**src/rtl/mem_window_router.sv**
```systemverilog
// Core-side request router: steers one request at a time to local memory or the external bus
// by address window, with an external ack timeout and optional local address rebasing.
module mem_window_router #(
    parameter int unsigned     DATA_W       = 64,
    parameter int unsigned     ADDR_W       = 64,
    parameter longint unsigned WIN_BASE     = 64'd16384,
    parameter longint unsigned WIN_LIMIT    = 64'd20480,
    parameter int unsigned     LOCAL_AW     = 13,
    parameter bit              LOCAL_REBASE = 1'b0,
    parameter int unsigned     TIMEOUT      = 255
) (
    input  logic                clock,
    input  logic                reset,
    input  logic                core_req,
    input  logic                core_we,
    input  logic [ADDR_W-1:0]   core_addr,
    input  logic [DATA_W-1:0]   core_wdata,
    output logic                core_ready,
    output logic                core_done,
    output logic [DATA_W-1:0]   core_rdata,
    output logic                core_err,
    output logic                loc_read,
    output logic                loc_write,
    output logic [LOCAL_AW-1:0] loc_addr,
    output logic [DATA_W-1:0]   loc_wdata,
    input  logic [DATA_W-1:0]   loc_rdata,
    output logic                ext_read,
    output logic                ext_write,
    output logic [ADDR_W-1:0]   ext_addr,
    output logic [DATA_W-1:0]   ext_wdata,
    input  logic [DATA_W-1:0]   ext_rdata,
    input  logic                ext_ack
);

    typedef enum logic [2:0] {StIdle, StLocStb, StLocCap, StExtStb, StDone} state_t;

    localparam logic [15:0] CntLast = 16'(TIMEOUT - 1);

    state_t              state;
    logic [15:0]         cnt;
    logic                we_q;
    logic                in_win;
    logic [LOCAL_AW-1:0] loc_addr_next;

    assign in_win = (core_addr > ADDR_W'(WIN_BASE)) && (core_addr < ADDR_W'(WIN_LIMIT));

    // Subtracting in LOCAL_AW bits equals the truncated full-width difference.
    assign loc_addr_next = LOCAL_REBASE ? core_addr[LOCAL_AW-1:0] - LOCAL_AW'(WIN_BASE)
                                        : core_addr[LOCAL_AW-1:0];

    always_ff @(posedge clock or posedge reset) begin
        if (reset) begin
            state      <= StIdle;
            cnt        <= '0;
            we_q       <= 1'b0;
            core_ready <= 1'b1;
            core_done  <= 1'b0;
            core_rdata <= '0;
            core_err   <= 1'b0;
            loc_read   <= 1'b0;
            loc_write  <= 1'b0;
            loc_addr   <= '0;
            loc_wdata  <= '0;
            ext_read   <= 1'b0;
            ext_write  <= 1'b0;
            ext_addr   <= '0;
            ext_wdata  <= '0;
        end else begin
            case (state)
                StIdle: begin
                    if (core_req) begin
                        we_q       <= core_we;
                        core_ready <= 1'b0;
                        cnt        <= '0;
                        if (in_win) begin
                            state     <= StLocStb;
                            loc_read  <= ~core_we;
                            loc_write <= core_we;
                            loc_addr  <= loc_addr_next;
                            loc_wdata <= core_wdata;
                        end else begin
                            state     <= StExtStb;
                            ext_read  <= ~core_we;
                            ext_write <= core_we;
                            ext_addr  <= core_addr;
                            ext_wdata <= core_wdata;
                        end
                    end
                end
                StLocStb: begin
                    state     <= StLocCap;
                    loc_read  <= 1'b0;
                    loc_write <= 1'b0;
                    loc_addr  <= '0;
                    loc_wdata <= '0;
                end
                StLocCap: begin
                    state      <= StDone;
                    core_done  <= 1'b1;
                    core_err   <= 1'b0;
                    core_rdata <= we_q ? '0 : loc_rdata;
                end
                StExtStb: begin
                    // An ack on the last allowed cycle takes priority over the timeout.
                    if (ext_ack || cnt == CntLast) begin
                        state      <= StDone;
                        core_done  <= 1'b1;
                        core_err   <= ~ext_ack;
                        core_rdata <= (ext_ack && !we_q) ? ext_rdata : '0;
                        ext_read   <= 1'b0;
                        ext_write  <= 1'b0;
                        ext_addr   <= '0;
                        ext_wdata  <= '0;
                    end else begin
                        cnt <= cnt + 16'd1;
                    end
                end
                StDone: begin
                    state      <= StIdle;
                    cnt        <= '0;
                    core_done  <= 1'b0;
                    core_rdata <= '0;
                    core_err   <= 1'b0;
                    core_ready <= 1'b1;
                end
                default: state <= StIdle;
            endcase
        end
    end

endmodule
```
**config.mk**
```make
export PLATFORM = ihp-sg13g2
export DESIGN_NAME = mem_window_router
export DESIGN_NICKNAME = d
export VERILOG_FILES = /design/src/rtl/mem_window_router.sv
export SDC_FILE = /design/constraint.sdc
export NUM_CORES = 1
export LEC_CHECK = 0
export BUFFER_PORTS_ARGS = -buffer_cell sg13g2_buf_4
export CORE_AREA = 20 20 285 288
export DETAILED_ROUTE_END_ITERATION = 7
export DIE_AREA = 0 0 305 308
export SLEW_MARGIN = 20
export SYNTH_ARGS = -nofsm -noshare
export SYNTH_HDL_FRONTEND = slang
export SYNTH_SLANG_ARGS = --single-unit
```
**constraint.sdc**
```tcl
create_clock -name clock -period 12.41 [get_ports clock]
set_input_delay 0.6205 -clock clock [delete_from_list [all_inputs] [get_ports clock]]
set_output_delay 0.6205 -clock clock [all_outputs]
set_load 0.05 [all_outputs]
```
== After elaboration in Yosys (flattened, before gate mapping) ==
Cells that the tools add are included.

* Logic and storage cells: 93
* Register bits: 296
* Output and inout bits: 276

* Multiplexer cells: 43
* Eq/ne operators: 10
* Bitwise operators: 2
* Reduce and logical (&&, ||, !) cells: 20
* Add/sub/neg operators: 1
* Magnitude comparators: 2

{| class="wikitable"
|+ Operator list
! kind !! number
|-
| $mux W64 || 10
|-
| $pmux W64 S2 || 3
|-
| $pmux W64 S3 || 1
|-
| $gt A64 B15 Y1 const B || 1
|-
| $lt A64 B15 Y1 const B || 1
|-
| $pmux W16 S3 || 1
|-
| $mux W16 || 2
|-
| $mux W13 || 2
|-
| $pmux W13 S2 || 1
|-
| $add A16 B1 Y16 const B || 1
|-
| $eq A16 B8 Y1 const B || 1
|-
| $mux W1 || 12
|-
| $pmux W1 S2 || 6
|-
| $pmux W3 S4 || 1
|-
| $ne A2 B2 Y1 const B || 5
|-
| $reduce_and A2 Y1 || 5
|-
| $reduce_bool A2 Y1 || 4
|-
| $eq A3 B2 Y1 const B || 2
|-
| $mux W3 || 2
|-
| $reduce_and A3 Y1 || 2
|-
| $reduce_bool A3 Y1 || 2
|-
| $reduce_and A4 Y1 || 1
|-
| $eq A3 B1 Y1 const B || 1
|-
| $eq A3 B3 Y1 const B || 1
|-
| 8 further kinds || 10
|}

== Longest topological paths before layout ==
* Depth after elaboration: 5
* Depth in mapped cells: 11
* Depth with buffers taken out: 5

== Worst setup path after synthesis ==
No wires, ideal clock.

* Path type: input to register
* From: in core_addr[39]
* To: reg loc_wdata[0]
* Stages: 9
* Data required time: 12288 ps
* Buffers on the path: 4
* Setup slack: 10666 ps
* Arrival: 1623 ps
* Cell sequence: nor4_1 and4_1 and4_1 buf_2 and3_1 buf_8 buf_8 buf_8 o21ai_1

* Longest elaborated chain between the ends: 4
* Elaborated cells between the ends (all ways): 5
* Classes of those cells: order compare: 2; eq/ne: 1; reduce/logical: 2

{| class="wikitable"
|+ RTL lines
! what !! line !! text
|-
| from (decl) || 16 || <nowiki>input logic [ADDR_W-1:0] core_addr,</nowiki>
|-
| $gt A64 B15 Y1 or $lt A64 B15 Y1 (tied branches) || 45 || <nowiki>assign in_win = (core_addr > ADDR_W'(WIN_BASE)) && (core_addr < ADDR_W'(WIN_LIMIT));</nowiki>
|-
| $logic_and A1 B1 Y1 * || 45 ||
|-
| $ne A2 B2 Y1 (no source line) * || -- ||
|-
| $reduce_and A3 Y1 (no source line) * || -- ||
|-
| to (signal assigned) || 80 || <nowiki>loc_wdata <= core_wdata;</nowiki>
|-
| to (decl) || 25 || <nowiki>output logic [DATA_W-1:0] loc_wdata,</nowiki>
|}

Mark *: on every way between the ends. The rest lies on a longest branch, timed or not.
A chain may end at the register's enable or synchronous reset.

== Worst setup path in the final report ==
* From: in core_addr[45]
* To: reg ext_wdata[39]

* Longest elaborated chain between the ends: 4
* Elaborated cells between the ends (all ways): 5
* Classes of those cells: order compare: 2; eq/ne: 1; reduce/logical: 2

{| class="wikitable"
|+ RTL lines
! what !! line !! text
|-
| $gt A64 B15 Y1 or $lt A64 B15 Y1 (tied branches) || 45 ||
|-
| $logic_and A1 B1 Y1 * || 45 ||
|-
| $ne A2 B2 Y1 (no source line) * || -- ||
|-
| $reduce_and A4 Y1 (no source line) * || -- ||
|-
| to (signal assigned) || 86 || <nowiki>ext_wdata <= core_wdata;</nowiki>
|-
| to (decl) || 30 || <nowiki>output logic [DATA_W-1:0] ext_wdata,</nowiki>
|}

Marks and branches as above.

==> flow_summary_export.csv <==
group,metric,value,unit
min_path,hold_path.class,"reg -> reg",
floorplanning,start_util,0.396,
placed_design,placed_cells,2282,
floorplanning,fp.coreArea,70000,sq um
power_and_ir_drop,p_leak,2330,nW
timing,tns,0,ps
cts,holdBufCountCts,0,
floorplanning,die_area,93900,sq um
timing,setup_viol,0,
layout,diodes,0,
timing,relSlewSlack,0.689,
cts,postCtsSetupBuffers,0,
layout,num-fill-cells,3820,
timing,fin_crit_sh,0.238,
global_routing,grt_pass1_vias,15627,
power_and_ir_drop,switchingPower,1.43,mW
global_routing,track_usage,0.113,
cts,clock_path_buffers,3,
drt,vias_per_cell,6.49,
layout,num-nets-final,2591,
power_and_ir_drop,irDropWorstVdd,1.47,mV
drt,postRouteAntennaNets,0,
timing,clock_skew,15.4,ps
critical_path,worstSetupEndpointType,"flip-flop",
power_and_ir_drop,switching_share,0.335,
cts,cts_max_level,3,
synthesis,yosys.area.top_type,"dfrbpq_1",
drt,wl_per_cell,36.3,um
timing,hold_viol,0,
timing,hold-worst-slack,295,ps
global_routing,grt_pass1_wl,122000,um
drt,wl,84600,um
cts,clk_pin_slew,30,ps
synthesis,syn_area,27700,sq um
timing,rsz0062_at_grt,"no",
synthesis,yosysWarningCount,1,
critical_path,crit_chain,"buf_4, nor4_1, and4_1, and4_1, buf_1, buf_1, buf_1, buf_1, buf_1, buf_1, buf_1, nand4_1, nand3_1",
power_and_ir_drop,p_seq_frac,0.440,
critical_path,arrival,3140,ps
layout,syn_to_final_growth,35.6,%
global_routing,grt_start_max_net_pins,9,
layout,final_cells,2331,
cts,clock-sinks,296,
global_routing,overflow,0,
cts,tritoncts,"done",
placed_design,hpwl,71000,um
cts,ctsResizeCount,0,
critical_path,slowest_delay,310,ps
critical_path,start_kind,"input port",
placed_design,io_buffers,536,
synthesis,yosys_register_bits,296,
power_and_ir_drop,power.internal,2.83,mW
cts,clk_latency,320,ps
status,outcome,"completed",
synthesis,syn_inst,1644,
critical_path,path_max_fanout,8,
timing,worst_pin_slew,779,ps
timing,fin_crit,2950,ps
floorplanning,fp.dieH,308,um
drt,first_pass_iters,4,
critical_path,worstSetupPathType,"in -> reg",
synthesis,synth_top_area_frac,0.523,
drt,vias,15135,
cts,cts-root-buf,"buf_8",
floorplanning,ioPinCount,537,
layout,drive_gt1_frac,0.253,
floorplanning,rows,70,
global_routing,antenna_found_initial,0,
critical_path,path_common_cell,"buf_1",
timing,fmax,339,MHz
synthesis,ys.flop_type,"dfrbpq_1",
critical_path,cp_top_family,"buffers and inverters",
drt,route.detailed.drc,0,
synthesis,synth-seq-area-share,0.523,
placed_design,routabilityCongestion,0.609,
power_and_ir_drop,power_density,113,nW/um^2
synthesis,synth_area_per_cell,16.9,sq um
timing,drv_fanout,0,
critical_path,critPathBufInv,8,
flow_run,cap_violations,0,
floorplanning,die_w,305,um
synthesis,ys_top_cells_by_count,"dfrbpq_1 (296), o21ai_1 (296), nand3_1 (214)",
critical_path,cpMaxStageDelayCell,"nor4_1",
power_and_ir_drop,p_clk_frac,0.189,
synthesis,synth.distinct_cells,32,
timing,slew_violations,0,
power_and_ir_drop,combPwrFrac,0.370,
cts,numCtsBuffers,46,
synthesis,syn_nets,1905,
critical_path,worstPathRequired,12600,ps
synthesis,netlist_top_cells_area,"dfrbpq_1 (52%), o21ai_1 (9.7%), nand3_1 (7.0%)",
floorplanning,tap_cells,0,
drt,first_iter_violations,1002,
==> worst paths after layout <==
path	startpoint	depth (start not counted)	slack (ps)	endpoint
worst max register to register	cnt[13]$_DFFE_PP0P_	10	9620	core_rdata[56]$_DFFE_PP0P_
worst min register to register	loc_wdata[47]$_DFFE_PP0P_	2	300	loc_wdata[47]$_DFFE_PP0P_
worst min-delay path	loc_wdata[47]$_DFFE_PP0P_	2	300	loc_wdata[47]$_DFFE_PP0P_
worst max-delay path	core_addr[45]	13	9460	ext_wdata[39]$_DFFE_PP0P_
max in group asynchronous	reset	7	10550	state[0]$_DFFE_PP0P_
min in group asynchronous	reset	3	770	core_rdata[57]$_DFFE_PP0P_
==> per-layer routing <==
layer   global-route usage  wire length (um)
Metal5                   0                 0
Metal2               0.284             45300
Metal4             0.00339              2910
Metal3               0.177             36400
==> cell type report <==
cell class,count,area (sq um),share of cell area
Clock buffer,49,2030,0.0539
Inverter,78,425,0.0113
Multi-Input combinational cell,1092,10900,0.288
Sequential cell,296,14500,0.386
Timing Repair Buffer,816,9810,0.261
==> sequential cells by signal, summed over array words and instances (netlist names), 3 cells and up <==
signal / count
core_rdata: 64
ext_addr: 64
ext_wdata: 64
loc_wdata: 64
cnt: 16
loc_addr: 13
state: 3
==> power groups by stage <==
stage	registers, mW	clock network [mW]	logic [mW]
after floorplan	2.32	0	0.575
after global placement	1.88	0	1.58
after detailed placement	1.89	0	1.59
after CTS	1.88	0.814	1.59
after global routing	1.90	0.848	1.68
final	1.88	0.808	1.58
==> cells by family after synthesis <==
logic type	count (synthesis)	share of synthesized area
muxes	77	0.0504
xor gates and xnor gates	1	0.000524
DFF	296	0.523
and+or+nand+nor	638	0.212
AOI/OAI and AO/OA	376	0.129
buffers and inverters	256	0.0858
==> cells in the final DEF, fill, tap and decap left out <==
cell,instances
nand2_1,139
nor2_2,1
buf_16,40
inv_1,78
dfrbpq_1,296
a21oi_1,6
a21oi_2,1
a221oi_1,2
xor2_1,1
and3_1,2
and4_1,6
a22oi_1,65
buf_4,536
nor4_2,2
and2_1,87
o21ai_1,296
or4_1,1
nand4_1,137
nor2_1,15
nand3b_1,2
nor3_2,1
nor3_1,7
a21o_1,6
nor2b_1,4
nand3_1,214
buf_8,9
buf_1,280
or2_1,2
nand2b_1,3
mux2_1,77
nor4_1,15
==> worst register-to-register path: cells and delay by family (launching register included) <==
kind,cells,stage delay (ps)
buffers and inverters,5,1200
and+or+nand+nor,2,400
AOI/OAI and AO/OA,2,680
muxes,1,200
DFF,1,200
==> through the flow <==
step,setup WS [ps],util,power (mW),cell area [sq um]
finish,9460,0.537,4.27,37600
global route,9270,0.537,4.44,37600
CTS,9540,0.537,4.29,37600
detailed placement,9210,0.509,3.48,35600
global placement,9210,0.509,3.46,35600
floorplan,6590,-,2.90,27700
Note: power is estimated with default switching activity, not from simulation.
